===== src/rtl/axi_lite_master_if.sv =====
// AXI4-Lite bus bundle for axi_lite_master.
// master modport drives AW/W/AR and the B/R readies.
interface axi_lite_master_if #(
  parameter int C_ADDR_WIDTH = 9,
  parameter int C_DATA_WIDTH = 32
);
  logic [C_ADDR_WIDTH-1:0]   awaddr;
  logic [2:0]                awprot;
  logic                      awvalid;
  logic                      awready;
  logic [C_DATA_WIDTH-1:0]   wdata;
  logic [C_DATA_WIDTH/8-1:0] wstrb;
  logic                      wvalid;
  logic                      wready;
  logic [1:0]                bresp;
  logic                      bvalid;
  logic                      bready;
  logic [C_ADDR_WIDTH-1:0]   araddr;
  logic [2:0]                arprot;
  logic                      arvalid;
  logic                      arready;
  logic [C_DATA_WIDTH-1:0]   rdata;
  logic [1:0]                rresp;
  logic                      rvalid;
  logic                      rready;

  modport master (
    output awaddr, awprot, awvalid,
    input  awready,
    output wdata, wstrb, wvalid,
    input  wready,
    input  bresp, bvalid,
    output bready,
    output araddr, arprot, arvalid,
    input  arready,
    input  rdata, rresp, rvalid,
    output rready
  );

  modport slave (
    input  awaddr, awprot, awvalid,
    output awready,
    input  wdata, wstrb, wvalid,
    output wready,
    output bresp, bvalid,
    input  bready,
    input  araddr, arprot, arvalid,
    output arready,
    output rdata, rresp, rvalid,
    input  rready
  );
endinterface


===== src/rtl/axi_lite_master.sv =====
// Single-outstanding AXI4-Lite initiator: cmd port in, rsp port out.
// Optional watchdog abort: define AXI_LITE_MASTER_TIMEOUT_EN.
module axi_lite_master #(
  parameter int         C_ADDR_WIDTH     = 9,
  parameter int         C_DATA_WIDTH     = 32,
  parameter logic [2:0] C_PROT           = 3'b000,
  parameter int         C_TIMEOUT_CYCLES = 1024
) (
  input  logic                      clk,
  input  logic                      rst,
  input  logic                      cmd_valid,
  output logic                      cmd_ready,
  input  logic                      cmd_write,
  input  logic [C_ADDR_WIDTH-1:0]   cmd_addr,
  input  logic [C_DATA_WIDTH-1:0]   cmd_wdata,
  input  logic [C_DATA_WIDTH/8-1:0] cmd_wstrb,
  output logic                      rsp_valid,
  input  logic                      rsp_ready,
  output logic [C_DATA_WIDTH-1:0]   rsp_rdata,
  output logic [1:0]                rsp_resp,
  output logic                      rsp_timeout,
  axi_lite_master_if.master         axi
);

  if (C_DATA_WIDTH != 32 && C_DATA_WIDTH != 64) begin : g_bad_dw
    $error("axi_lite_master: C_DATA_WIDTH must be 32 or 64");
  end
  if (C_TIMEOUT_CYCLES < 2) begin : g_bad_to
    $error("axi_lite_master: C_TIMEOUT_CYCLES must be >= 2");
  end

  typedef enum logic [2:0] {
    S_IDLE,
    S_WR,
    S_WR_RESP,
    S_RD_ADDR,
    S_RD_DATA,
    S_RSP
  } state_t;

  state_t state;

  logic aw_hs;
  logic w_hs;
  logic b_hs;
  logic ar_hs;
  logic r_hs;
  logic aw_wait;
  logic w_wait;

  assign aw_hs   = axi.awvalid && axi.awready;
  assign w_hs    = axi.wvalid && axi.wready;
  assign b_hs    = axi.bvalid && axi.bready;
  assign ar_hs   = axi.arvalid && axi.arready;
  assign r_hs    = axi.rvalid && axi.rready;
  assign aw_wait = axi.awvalid && !axi.awready;
  assign w_wait  = axi.wvalid && !axi.wready;

`ifdef AXI_LITE_MASTER_TIMEOUT_EN
  localparam int WD_W = $clog2(C_TIMEOUT_CYCLES + 1);

  logic [WD_W-1:0] wd_cnt;
  logic            busy;
  logic            hs_any;
  logic            wd_hit;

  assign busy = (state == S_WR) ||
                (state == S_WR_RESP) ||
                (state == S_RD_ADDR) ||
                (state == S_RD_DATA);
  assign hs_any = aw_hs || w_hs || b_hs ||
                  ar_hs || r_hs;
  assign wd_hit = busy &&
    (wd_cnt == WD_W'(C_TIMEOUT_CYCLES - 1));

  // Every handshake is progress, so it restarts the window.
  always_ff @(posedge clk or negedge rst) begin
    if (!rst) begin
      wd_cnt <= '0;
    end else if (!busy || hs_any || wd_hit) begin
      wd_cnt <= '0;
    end else begin
      wd_cnt <= wd_cnt + 1'b1;
    end
  end
`else
  assign rsp_timeout = 1'b0;
`endif

  always_ff @(posedge clk or negedge rst) begin
    if (!rst) begin
      state       <= S_IDLE;
      cmd_ready   <= 1'b0;
      rsp_valid   <= 1'b0;
      rsp_rdata   <= '0;
      rsp_resp    <= '0;
      axi.awaddr  <= '0;
      axi.awprot  <= '0;
      axi.awvalid <= 1'b0;
      axi.wdata   <= '0;
      axi.wstrb   <= '0;
      axi.wvalid  <= 1'b0;
      axi.bready  <= 1'b0;
      axi.araddr  <= '0;
      axi.arprot  <= '0;
      axi.arvalid <= 1'b0;
      axi.rready  <= 1'b0;
`ifdef AXI_LITE_MASTER_TIMEOUT_EN
      rsp_timeout <= 1'b0;
`endif
    end else begin
`ifdef AXI_LITE_MASTER_TIMEOUT_EN
      if (wd_hit) begin
        axi.awvalid <= 1'b0;
        axi.wvalid  <= 1'b0;
        axi.bready  <= 1'b0;
        axi.arvalid <= 1'b0;
        axi.rready  <= 1'b0;
        rsp_valid   <= 1'b1;
        rsp_resp    <= 2'b10;
        rsp_rdata   <= '0;
        rsp_timeout <= 1'b1;
        state       <= S_RSP;
      end else
`endif
      begin
        unique case (state)
          S_IDLE: begin
            if (cmd_valid && cmd_ready) begin
              cmd_ready <= 1'b0;
              if (cmd_write) begin
                axi.awaddr  <= cmd_addr;
                axi.awprot  <= C_PROT;
                axi.wdata   <= cmd_wdata;
                axi.wstrb   <= cmd_wstrb;
                axi.awvalid <= 1'b1;
                axi.wvalid  <= 1'b1;
                state       <= S_WR;
              end else begin
                axi.araddr  <= cmd_addr;
                axi.arprot  <= C_PROT;
                axi.arvalid <= 1'b1;
                state       <= S_RD_ADDR;
              end
            end else begin
              cmd_ready <= 1'b1;
            end
          end
          // AW and W retire independently; B opens once both are gone.
          S_WR: begin
            if (aw_hs) axi.awvalid <= 1'b0;
            if (w_hs)  axi.wvalid  <= 1'b0;
            if (!aw_wait && !w_wait) begin
              axi.bready <= 1'b1;
              state      <= S_WR_RESP;
            end
          end
          S_WR_RESP: begin
            if (b_hs) begin
              rsp_resp   <= axi.bresp;
              rsp_rdata  <= '0;
              axi.bready <= 1'b0;
              rsp_valid  <= 1'b1;
              state      <= S_RSP;
            end
          end
          S_RD_ADDR: begin
            if (ar_hs) begin
              axi.arvalid <= 1'b0;
              axi.rready  <= 1'b1;
              state       <= S_RD_DATA;
            end
          end
          S_RD_DATA: begin
            if (r_hs) begin
              rsp_rdata  <= axi.rdata;
              rsp_resp   <= axi.rresp;
              axi.rready <= 1'b0;
              rsp_valid  <= 1'b1;
              state      <= S_RSP;
            end
          end
          S_RSP: begin
            if (rsp_ready) begin
              rsp_valid   <= 1'b0;
              cmd_ready   <= 1'b1;
`ifdef AXI_LITE_MASTER_TIMEOUT_EN
              rsp_timeout <= 1'b0;
`endif
              state       <= S_IDLE;
            end
          end
          default: state <= S_IDLE;
        endcase
      end
    end
  end

endmodule


===== src/flat_wrapper.sv =====
// flat-port wrapper written by rule: the top's interface ports become plain ports
module axi_lite_master_flat 
#(
  parameter int         C_ADDR_WIDTH     = 9,
  parameter int         C_DATA_WIDTH     = 32,
  parameter logic [2:0] C_PROT           = 3'b000,
  parameter int         C_TIMEOUT_CYCLES = 1024
)
  (clk, rst, cmd_valid, cmd_ready, cmd_write, cmd_addr, cmd_wdata, cmd_wstrb, rsp_valid, rsp_ready, rsp_rdata, rsp_resp, rsp_timeout, axi_awaddr, axi_awprot, axi_awvalid, axi_awready, axi_wdata, axi_wstrb, axi_wvalid, axi_wready, axi_bresp, axi_bvalid, axi_bready, axi_araddr, axi_arprot, axi_arvalid, axi_arready, axi_rdata, axi_rresp, axi_rvalid, axi_rready);
  axi_lite_master_if #(.C_ADDR_WIDTH(C_ADDR_WIDTH), .C_DATA_WIDTH(C_DATA_WIDTH)) axi_i ();
  input  logic clk;
  input  logic rst;
  input  logic cmd_valid;
  output logic cmd_ready;
  input  logic cmd_write;
  input  logic [C_ADDR_WIDTH-1:0] cmd_addr;
  input  logic [C_DATA_WIDTH-1:0] cmd_wdata;
  input  logic [C_DATA_WIDTH/8-1:0] cmd_wstrb;
  output logic rsp_valid;
  input  logic rsp_ready;
  output logic [C_DATA_WIDTH-1:0] rsp_rdata;
  output logic [1:0] rsp_resp;
  output logic rsp_timeout;
  output wire logic [$bits(axi_i.awaddr)-1:0] axi_awaddr;
  output wire logic [$bits(axi_i.awprot)-1:0] axi_awprot;
  output wire logic [$bits(axi_i.awvalid)-1:0] axi_awvalid;
  input wire logic [$bits(axi_i.awready)-1:0] axi_awready;
  output wire logic [$bits(axi_i.wdata)-1:0] axi_wdata;
  output wire logic [$bits(axi_i.wstrb)-1:0] axi_wstrb;
  output wire logic [$bits(axi_i.wvalid)-1:0] axi_wvalid;
  input wire logic [$bits(axi_i.wready)-1:0] axi_wready;
  input wire logic [$bits(axi_i.bresp)-1:0] axi_bresp;
  input wire logic [$bits(axi_i.bvalid)-1:0] axi_bvalid;
  output wire logic [$bits(axi_i.bready)-1:0] axi_bready;
  output wire logic [$bits(axi_i.araddr)-1:0] axi_araddr;
  output wire logic [$bits(axi_i.arprot)-1:0] axi_arprot;
  output wire logic [$bits(axi_i.arvalid)-1:0] axi_arvalid;
  input wire logic [$bits(axi_i.arready)-1:0] axi_arready;
  input wire logic [$bits(axi_i.rdata)-1:0] axi_rdata;
  input wire logic [$bits(axi_i.rresp)-1:0] axi_rresp;
  input wire logic [$bits(axi_i.rvalid)-1:0] axi_rvalid;
  output wire logic [$bits(axi_i.rready)-1:0] axi_rready;
  assign axi_awaddr = axi_i.awaddr;
  assign axi_awprot = axi_i.awprot;
  assign axi_awvalid = axi_i.awvalid;
  assign axi_i.awready = axi_awready;
  assign axi_wdata = axi_i.wdata;
  assign axi_wstrb = axi_i.wstrb;
  assign axi_wvalid = axi_i.wvalid;
  assign axi_i.wready = axi_wready;
  assign axi_i.bresp = axi_bresp;
  assign axi_i.bvalid = axi_bvalid;
  assign axi_bready = axi_i.bready;
  assign axi_araddr = axi_i.araddr;
  assign axi_arprot = axi_i.arprot;
  assign axi_arvalid = axi_i.arvalid;
  assign axi_i.arready = axi_arready;
  assign axi_i.rdata = axi_rdata;
  assign axi_i.rresp = axi_rresp;
  assign axi_i.rvalid = axi_rvalid;
  assign axi_rready = axi_i.rready;
  axi_lite_master #(.C_ADDR_WIDTH(C_ADDR_WIDTH), .C_DATA_WIDTH(C_DATA_WIDTH), .C_PROT(C_PROT), .C_TIMEOUT_CYCLES(C_TIMEOUT_CYCLES)) u_core (.clk(clk), .rst(rst), .cmd_valid(cmd_valid), .cmd_ready(cmd_ready), .cmd_write(cmd_write), .cmd_addr(cmd_addr), .cmd_wdata(cmd_wdata), .cmd_wstrb(cmd_wstrb), .rsp_valid(rsp_valid), .rsp_ready(rsp_ready), .rsp_rdata(rsp_rdata), .rsp_resp(rsp_resp), .rsp_timeout(rsp_timeout), .axi(axi_i));
endmodule

===== config.mk =====
export PLATFORM = asap7
export DESIGN_NAME = axi_lite_master_flat
export DESIGN_NICKNAME = d
export VERILOG_FILES = /design/src/rtl/axi_lite_master_if.sv /design/src/rtl/axi_lite_master.sv /design/src/flat_wrapper.sv
export SDC_FILE = /design/constraint.sdc
export NUM_CORES = 1
export LEC_CHECK = 0
export BUFFER_PORTS_ARGS = -buffer_cell BUFx2_ASAP7_75t_R
export CAP_MARGIN = 10
export CORE_ASPECT_RATIO = 2
export CORE_MARGIN = 1
export CORE_UTILIZATION = 55
export CORNER = TC
export CTS_CLUSTER_DIAMETER = 40
export DETAILED_ROUTE_END_ITERATION = 10
export MAX_ROUTING_LAYER = M5
export PLACE_DENSITY = 0.85
export SETUP_SLACK_MARGIN = 50.0
export SLEW_MARGIN = 40
export SYNTH_ARGS = -nofsm -noshare
export SYNTH_HDL_FRONTEND = slang
export SYNTH_SLANG_ARGS = --single-unit

===== constraint.sdc =====
# times in ps, capacitances in fF
create_clock -name clk -period 565 [get_ports clk]
set_input_delay 113 -clock clk [delete_from_list [all_inputs] [get_ports clk]]
set_output_delay 113 -clock clk [all_outputs]
set_load 0.5 [all_outputs]

==> results of run 1 <==
[sequential cells by signal, summed over array words and instances (netlist names)]
name                count
u_core.axi.wdata       32
u_core.axi.bready       1
u_core.axi.awaddr       9
u_core.axi.awvalid      1
u_core.rsp_resp         2
u_core.axi.arvalid      1
u_core.rsp_valid        1
u_core.cmd_ready        1
u_core.rsp_rdata       32
u_core.axi.araddr       9
u_core.state            3
u_core.axi.wvalid       1
u_core.axi.wstrb        4
u_core.axi.rready       1
[cell type report]
type	count	area [um^2]
clock buffer	11	1.33
clock inverter	5	0.729
fill	583	28.8
inverter	104	4.59
multi-input combinational	195	19.9
sequential	98	37.1
tap	112	3.27
tie	105	4.59
timing repair buffer	192	14.7
[Yosys cell counts, drive strengths merged]
master	count
AND2	49
AND3	4
AND4	3
AND5	1
AO21	52
AO22	32
AO32	3
AOI21	5
AOI22	2
BUF	28
DFFASRHQN	98
INV	104
NAND2	17
NAND3	1
NOR2	2
OA21	14
OA22	2
OA33	1
OAI21	3
OR2	2
OR3	1
OR4	1
TIEHI	1
TIELO	1
[how the worst max path moves through the flow]
stage               cells after the start                               end                   startpoint
floorplan                               6  u_core.rsp_rdata[24]$_DFFE_PN0P_                   axi_rvalid
global placement                        5   u_core.rsp_rdata[3]$_DFFE_PN0P_                   axi_rvalid
global route                            5    u_core.axi.arvalid$_DFFE_PN0P_  u_core.state[1]$_DFFE_PN0P_
detailed placement                      5    u_core.axi.arvalid$_DFFE_PN0P_  u_core.state[2]$_DFFE_PN0P_
finish                                  5  u_core.axi.awaddr[4]$_DFFE_PN0P_  u_core.state[1]$_DFFE_PN0P_
CTS                                     5    u_core.axi.arvalid$_DFFE_PN0P_  u_core.state[2]$_DFFE_PN0P_
[stage by stage]
stage / utilization, % / hold WS [ps]
6_report: 75.0 / 39.4
5_1_grt: 75.0 / 36.7
4_1_cts: 75.0 / 39.1
3_5_place_dp: 73.2 / 59.5
3_3_place_gp: 72.3 / 58.4
2_1_floorplan: - / 56.2
[power by group through the flow]
stage               clock (uW)  combinational [uW]  sequential, uW
detailed placement           0                 374             363
global route               129                 394             360
CTS                        123                 376             356
finish                     122                 375             356
global placement             0                 365             361
floorplan                    0                 282             348
[metal layers]
metal	GRT usage, %	part of all wire, %	vias up
M6	-	0	0
M4	3.53	11	113
M2	22.0	31	2476
M5	5.67	8.3	0
M1	-	-	1777
M7	-	0	-
M3	21.4	50	352
[worst max-delay path, stage by stage, from the launching register on]
cell and delay, ps:
DFFASRHQNx1 104, AND3x1 45, AND4x1 40, BUFx3 54
AND2x2 39, AO21x1 17
[logic make-up (layout without fill, tap and decap cells)]
| kind of cell | Yosys count | in the layout | synth area share (%) |
|---|---|---|---|
| flops | 98 | 98 | 57.2 |
| simple gates | 81 | 81 | 11.3 |
| buf+inv | 132 | 312 | 11.9 |
| compound gates | 114 | 114 | 19.4 |
| other cells | 2 | 105 | 0.135 |
==> out/results.tsv, run 1 <==
stage	metric	value	unit
final_layout	antenna_cells	0	
yosys	ys_seq_area_share	57.2	%
floorplanning	rows	56	
yosys	syn_area_per_cell	0.152	um^2
worst_setup_path	r2r_slack	228	ps
run	drv_cap	0	
floorplanning	io-pin-count	193	
worst_setup_path	required	613	ps
placed_design	dp.cells	806	
worst_setup_path	timing.rr.end	u_core.axi.awaddr[4]$_DFFE_PN0P_	
final_layout	layout-drive-gt1-share	43.2	%
yosys	synth_top_area_share	57.2	%
sta	finalMaxSlewViolations	0	
worst_setup_path	critical_path_class	reg -> reg	
clocking	max-clock-path-buffers	2	
placed_design	io_buffers	185	
floorplanning	fp.dieW	9.68	um
grt	grt_max_degree	47	
placed_design	globalplace.congestion	0.631	
sta	slew_headroom	46.9	%
run_status	outcome	finished clean	
clocking	cts_tree	built	
route	wl_m2	445	um
power_and_ir_drop	switching_power	291	uW
power_and_ir_drop	pwr-share-seq	41.7	%
power_and_ir_drop	leakage	0.0598	uW
route	dr.first_iter.drc_count	80	
sta	worst_pin_slew	170	ps
yosys	yosysWarnings	1	
sta	hold_viol	0	
route	viasPerCell	5.74	
grt	grt_pass1_vias	4832	
sta	fin_skew	5.20	ps
placed_design	place_worst_setup_slack	235	ps
worst_setup_path	arrival	385	ps
grt	grt_pass1_wl	2240	um
clocking	cts_setup_buffers	0	
final_layout	nNetsFinal	796	
clocking	clk_latency	66	ps
yosys	synth_area_leaders	DFFASRHQNx1 (57%), AO21x1 (7.0%), INVx1 (6.9%), AND2x2 (6.6%), AO22x2 (6.1%)	
sta	post-route-period-util	59.7	%
route	dr.pass1.iters	3	
placed_design	place_area	84.2	um^2
grt	track_usage	13.9	%
final_layout	syn_to_final_growth	33.0	%
clocking	htree_levels	3	
clocking	cts.root.buffer_cell	BUFx4	
floorplanning	die_h	17.4	um
sta	layout_setup_ws	228	ps
clocking	cts_sinks	98	
final_layout	final_area	86.3	um^2
worst_setup_path	startpoint_type	register	
sta	rsz0062_at_grt	no	
worst_setup_path	reg2reg_depth	5	
floorplanning	fp.dieArea	168	um^2
power_and_ir_drop	power_frac_comb	44.0	%
route	wl_m3	705	um
sta	min_period	337	ps
sta	tns	0	ps
route	vias	4718	
power_and_ir_drop	clkPwrFrac	14.3	%
placed_design	dp_hpwl	1160	um
power_and_ir_drop	power-per-cell-area	9880	nW/um^2
worst_setup_path	path_max_fanout	46	
worst_setup_path	worstReg2RegStart	u_core.state[1]$_DFFE_PN0P_	
final_layout	final_common_cell	BUFx2	
sta	max_freq	2960	MHz
yosys	yosysTopAreaCell	DFFASRHQNx1	
route	postRouteAntennaNets	0	
final_layout	final_cell_count_no_fill	822	
power_and_ir_drop	ir_drop	2.67	mV
clocking	ctsResizeCount	0	
route	wl_per_cell	1.73	um
worst_setup_path	cp-end-kind	register	
min_path	holdCritPathClass	in -> async	
yosys	synth.distinct_cells	33	
route	route.m4.wl	151	um
route	route.detailed.drc	0	
floorplanning	core_area	115	um^2
grt	grt_remaining_overflow	0	
route	drt_wl_total	1420	um
clocking	postCtsHoldBufs	0	
power_and_ir_drop	internal_power	561	uW
power_and_ir_drop	p_sw_share	34.2	%
floorplanning	initial_utilization	56.4	%
sta	final-setup-viol-count	0	
yosys	syn_inst	427	
clocking	clkTransAtPathRegs	32	ps
power_and_ir_drop	p_total	852	uW
final_layout	layout_common_cells	BUFx2 (184), INVx1 (102), DFFASRHQNx1 (98), TIEHIx1 (98), AO21x1 (52)	
yosys	syn-cell-area	64.9	um^2
yosys	synth-seq-cells	98	
clocking	cts_buffers	9	
Note: power is estimated with default switching activity, not from simulation.
==> inputs of run 2 (changes only) <==
--- a/config.mk
+++ b/config.mk
@@ -9,12 +9,12 @@
 export CAP_MARGIN = 10
 export CORE_ASPECT_RATIO = 2
 export CORE_MARGIN = 1
-export CORE_UTILIZATION = 55
+export CORE_UTILIZATION = 46
 export CORNER = TC
 export CTS_CLUSTER_DIAMETER = 40
 export DETAILED_ROUTE_END_ITERATION = 10
 export MAX_ROUTING_LAYER = M5
-export PLACE_DENSITY = 0.85
+export PLACE_DENSITY = 0.76
 export SETUP_SLACK_MARGIN = 50.0
 export SLEW_MARGIN = 40
 export SYNTH_ARGS = -nofsm -noshare
==> constraint.sdc (replaced) <==
# times in ps, capacitances in fF
create_clock -name clk -period 275 [get_ports clk]
set_input_delay 55 -clock clk [delete_from_list [all_inputs] [get_ports clk]]
set_output_delay 55 -clock clk [all_outputs]
set_load 0.5 [all_outputs]
==> out/results.tsv, run 2 (synthesis gave the netlist of run 1 again) <==
stage	metric	value	unit	change
floorplanning	rows	61		+8.9%
sta	final-setup-viol-count	0		unchanged
final_layout	nNetsFinal	895		+12%
worst_setup_path	cp-end-kind	register		
final_layout	final_common_cell	BUFx2		
grt	grt_pass1_vias	5053		+4.6%
route	vias	5214		+11%
route	dr.first_iter.drc_count	63		-21%
power_and_ir_drop	power-per-cell-area	20500	nW/um^2	+110%
grt	grt_remaining_overflow	0		unchanged
final_layout	final_cell_count_no_fill	931		+13%
route	wl_per_cell	1.75	um	+1.4%
grt	track_usage	12.9	%	-0.99 points
route	drt_wl_total	1630	um	+15%
sta	max_freq	3830	MHz	+29%
sta	rsz0062_at_grt	yes		
clocking	cts_sinks	98		unchanged
clocking	clk_latency	66	ps	about the same
final_layout	top_regs	u_core.axi.wdata (32), u_core.rsp_rdata (32)		
floorplanning	fp.dieArea	195	um^2	+16%
placed_design	globalplace.congestion	0.629		-0.32%
clocking	cts_buffers	9		unchanged
sta	post-route-period-util	95.0	%	+35 points
floorplanning	die_h	18.8	um	+8.3%
grt	grt_pass1_wl	2460	um	+10%
final_layout	syn_to_final_growth	54.5	%	
grt	grt_use_m4	3.05	%	-0.48 points
worst_setup_path	reg2reg_depth	7		+2
worst_setup_path	required	325	ps	-288 ps
sta	slew_headroom	74.0	%	+27 points
worst_setup_path	arrival	311	ps	-74 ps
floorplanning	initial_utilization	47.1	%	-9.3 points
final_layout	antenna_cells	0		unchanged
route	postRouteAntennaNets	0		unchanged
grt	m3_usage	21.4	%	about the same
worst_setup_path	path_max_fanout	8		-83%
placed_design	dp.cells	831		+3.1%
sta	min_period	261	ps	-76.0 ps
floorplanning	io-pin-count	193		unchanged
route	dr.pass1.iters	3		unchanged
power_and_ir_drop	ir_drop	6.77	mV	+150%
run	drv_cap	0		unchanged
sta	tns	0	ps	unchanged
power_and_ir_drop	leakage	0.0865	uW	+45%
sta	fin_skew	4.01	ps	-1.19 ps
min_path	holdCritPathClass	in -> async		
clocking	htree_levels	3		unchanged
grt	grt_max_degree	40		-15%
floorplanning	fp.dieW	10.4	um	+7.4%
grt	use_m2	19.1	%	-2.9 points
final_layout	layout-drive-gt1-share	51.5	%	+8.3 points
run_status	outcome	finished clean		
clocking	max-clock-path-buffers	2		unchanged
final_layout	layout_common_cells	BUFx2 (165), BUFx3 (99), DFFASRHQNx1 (98), TIEHIx1 (98), INVx1 (96)		
route	viasPerCell	5.60		-2.4%
worst_setup_path	critical_path_class	reg -> reg		
grt	busiest_layer	M3		
clocking	clkTransAtPathRegs	28	ps	-3 ps
route	route.detailed.drc	0		unchanged
clocking	cts.root.buffer_cell	BUFx4		
floorplanning	core_area	138	um^2	+20%
clocking	cts_tree	built		
sta	finalMaxSlewViolations	0		unchanged
worst_setup_path	startpoint_type	register		
placed_design	dp_hpwl	1210	um	+4.2%
sta	hold_viol	0		unchanged
sta	worst_pin_slew	83.2	ps	-86.7 ps
placed_design	io_buffers	185		unchanged
## run 2: cell count changes in the layout (fill, tap and decap cells not counted), sizes merged
cell,change
BUF,+99
INV,+1
CKINVDC,-1
## run 2: final cells by class
class / count / area [um^2]
multi-input combinational: 195 / 23.0
fill: 680 / 37.6
timing repair buffer: 291 / 25.4
tie: 105 / 4.59
clock inverter: 5 / 0.437
inverter: 104 / 4.75
clock buffer: 11 / 1.30
tap: 122 / 3.56
sequential: 98 / 37.1
## run 2: layer usage
| metal | vias to the layer above | wire (um) |
|---|---|---|
| M6 | 0 | 0 |
| M2 | 2766 | 521 |
| M5 | 0 | 110 |
| M7 | - | 0 |
| M3 | 362 | 857 |
| M1 | 1975 | - |
| M4 | 111 | 141 |
## run 2: path summary, 6_finish.rpt
kind | startpoint | endpoint | slack, ps
min in group clk | axi_rdata[13] | u_core.rsp_rdata[13]$_DFFE_PN0P_ | 4
worst min register to register | u_core.axi.wdata[13]$_DFFE_PN0P_ | u_core.axi.wdata[13]$_DFFE_PN0P_ | 69
worst max-delay path | u_core.state[1]$_DFFE_PN0P_ | u_core.axi.wdata[10]$_DFFE_PN0P_ | 14
max in group asynchronous | rst | u_core.axi.wdata[22]$_DFFE_PN0P_ | 183
worst min-delay path | rst | u_core.axi.wdata[11]$_DFFE_PN0P_ | 3
worst max register to register | u_core.state[1]$_DFFE_PN0P_ | u_core.axi.wdata[10]$_DFFE_PN0P_ | 14
## run 2: what timing repair did
item | in CTS | in global routing
hold buffers | 1 | 26
cloned | 5 | 1
resized for setup | 46 | 56
setup buffers | 22 | 29
pin swaps | 13 | 14
setup endpoints to repair | 106 | 153
hold endpoints to repair | 22 | 26
## run 2: through the flow
step	worst slack [ps]	utilization [%]	hold slack [ps]	cell area, um^2	total power, uW
after floorplan	15.4	-	33.8	73.1	1320
after global placement	6.19	64.2	58.8	88.6	1540
after detailed placement	0.793	64.2	60.9	88.6	1560
after CTS	15.7	68.7	1.01	94.7	1920
after global routing	7.84	72.7	-0.137	100	2130
final	13.6	72.7	3.25	100	2060
## run 2: power by group
part	internal [uW]	total [uW]	switching (uW)
combinational	656	1110	458
sequential	635	702	67.8
clock	95.9	240	145
total	1390	2060	671
## run 2: critical path, cell delays in order (launching register included)
cell and delay, ps:
DFFASRHQNx1 65, BUFx3 23, AND3x4 28, AND4x1 37
BUFx6f 29, BUFx6f 26, AND2x2 22, AO21x1 15
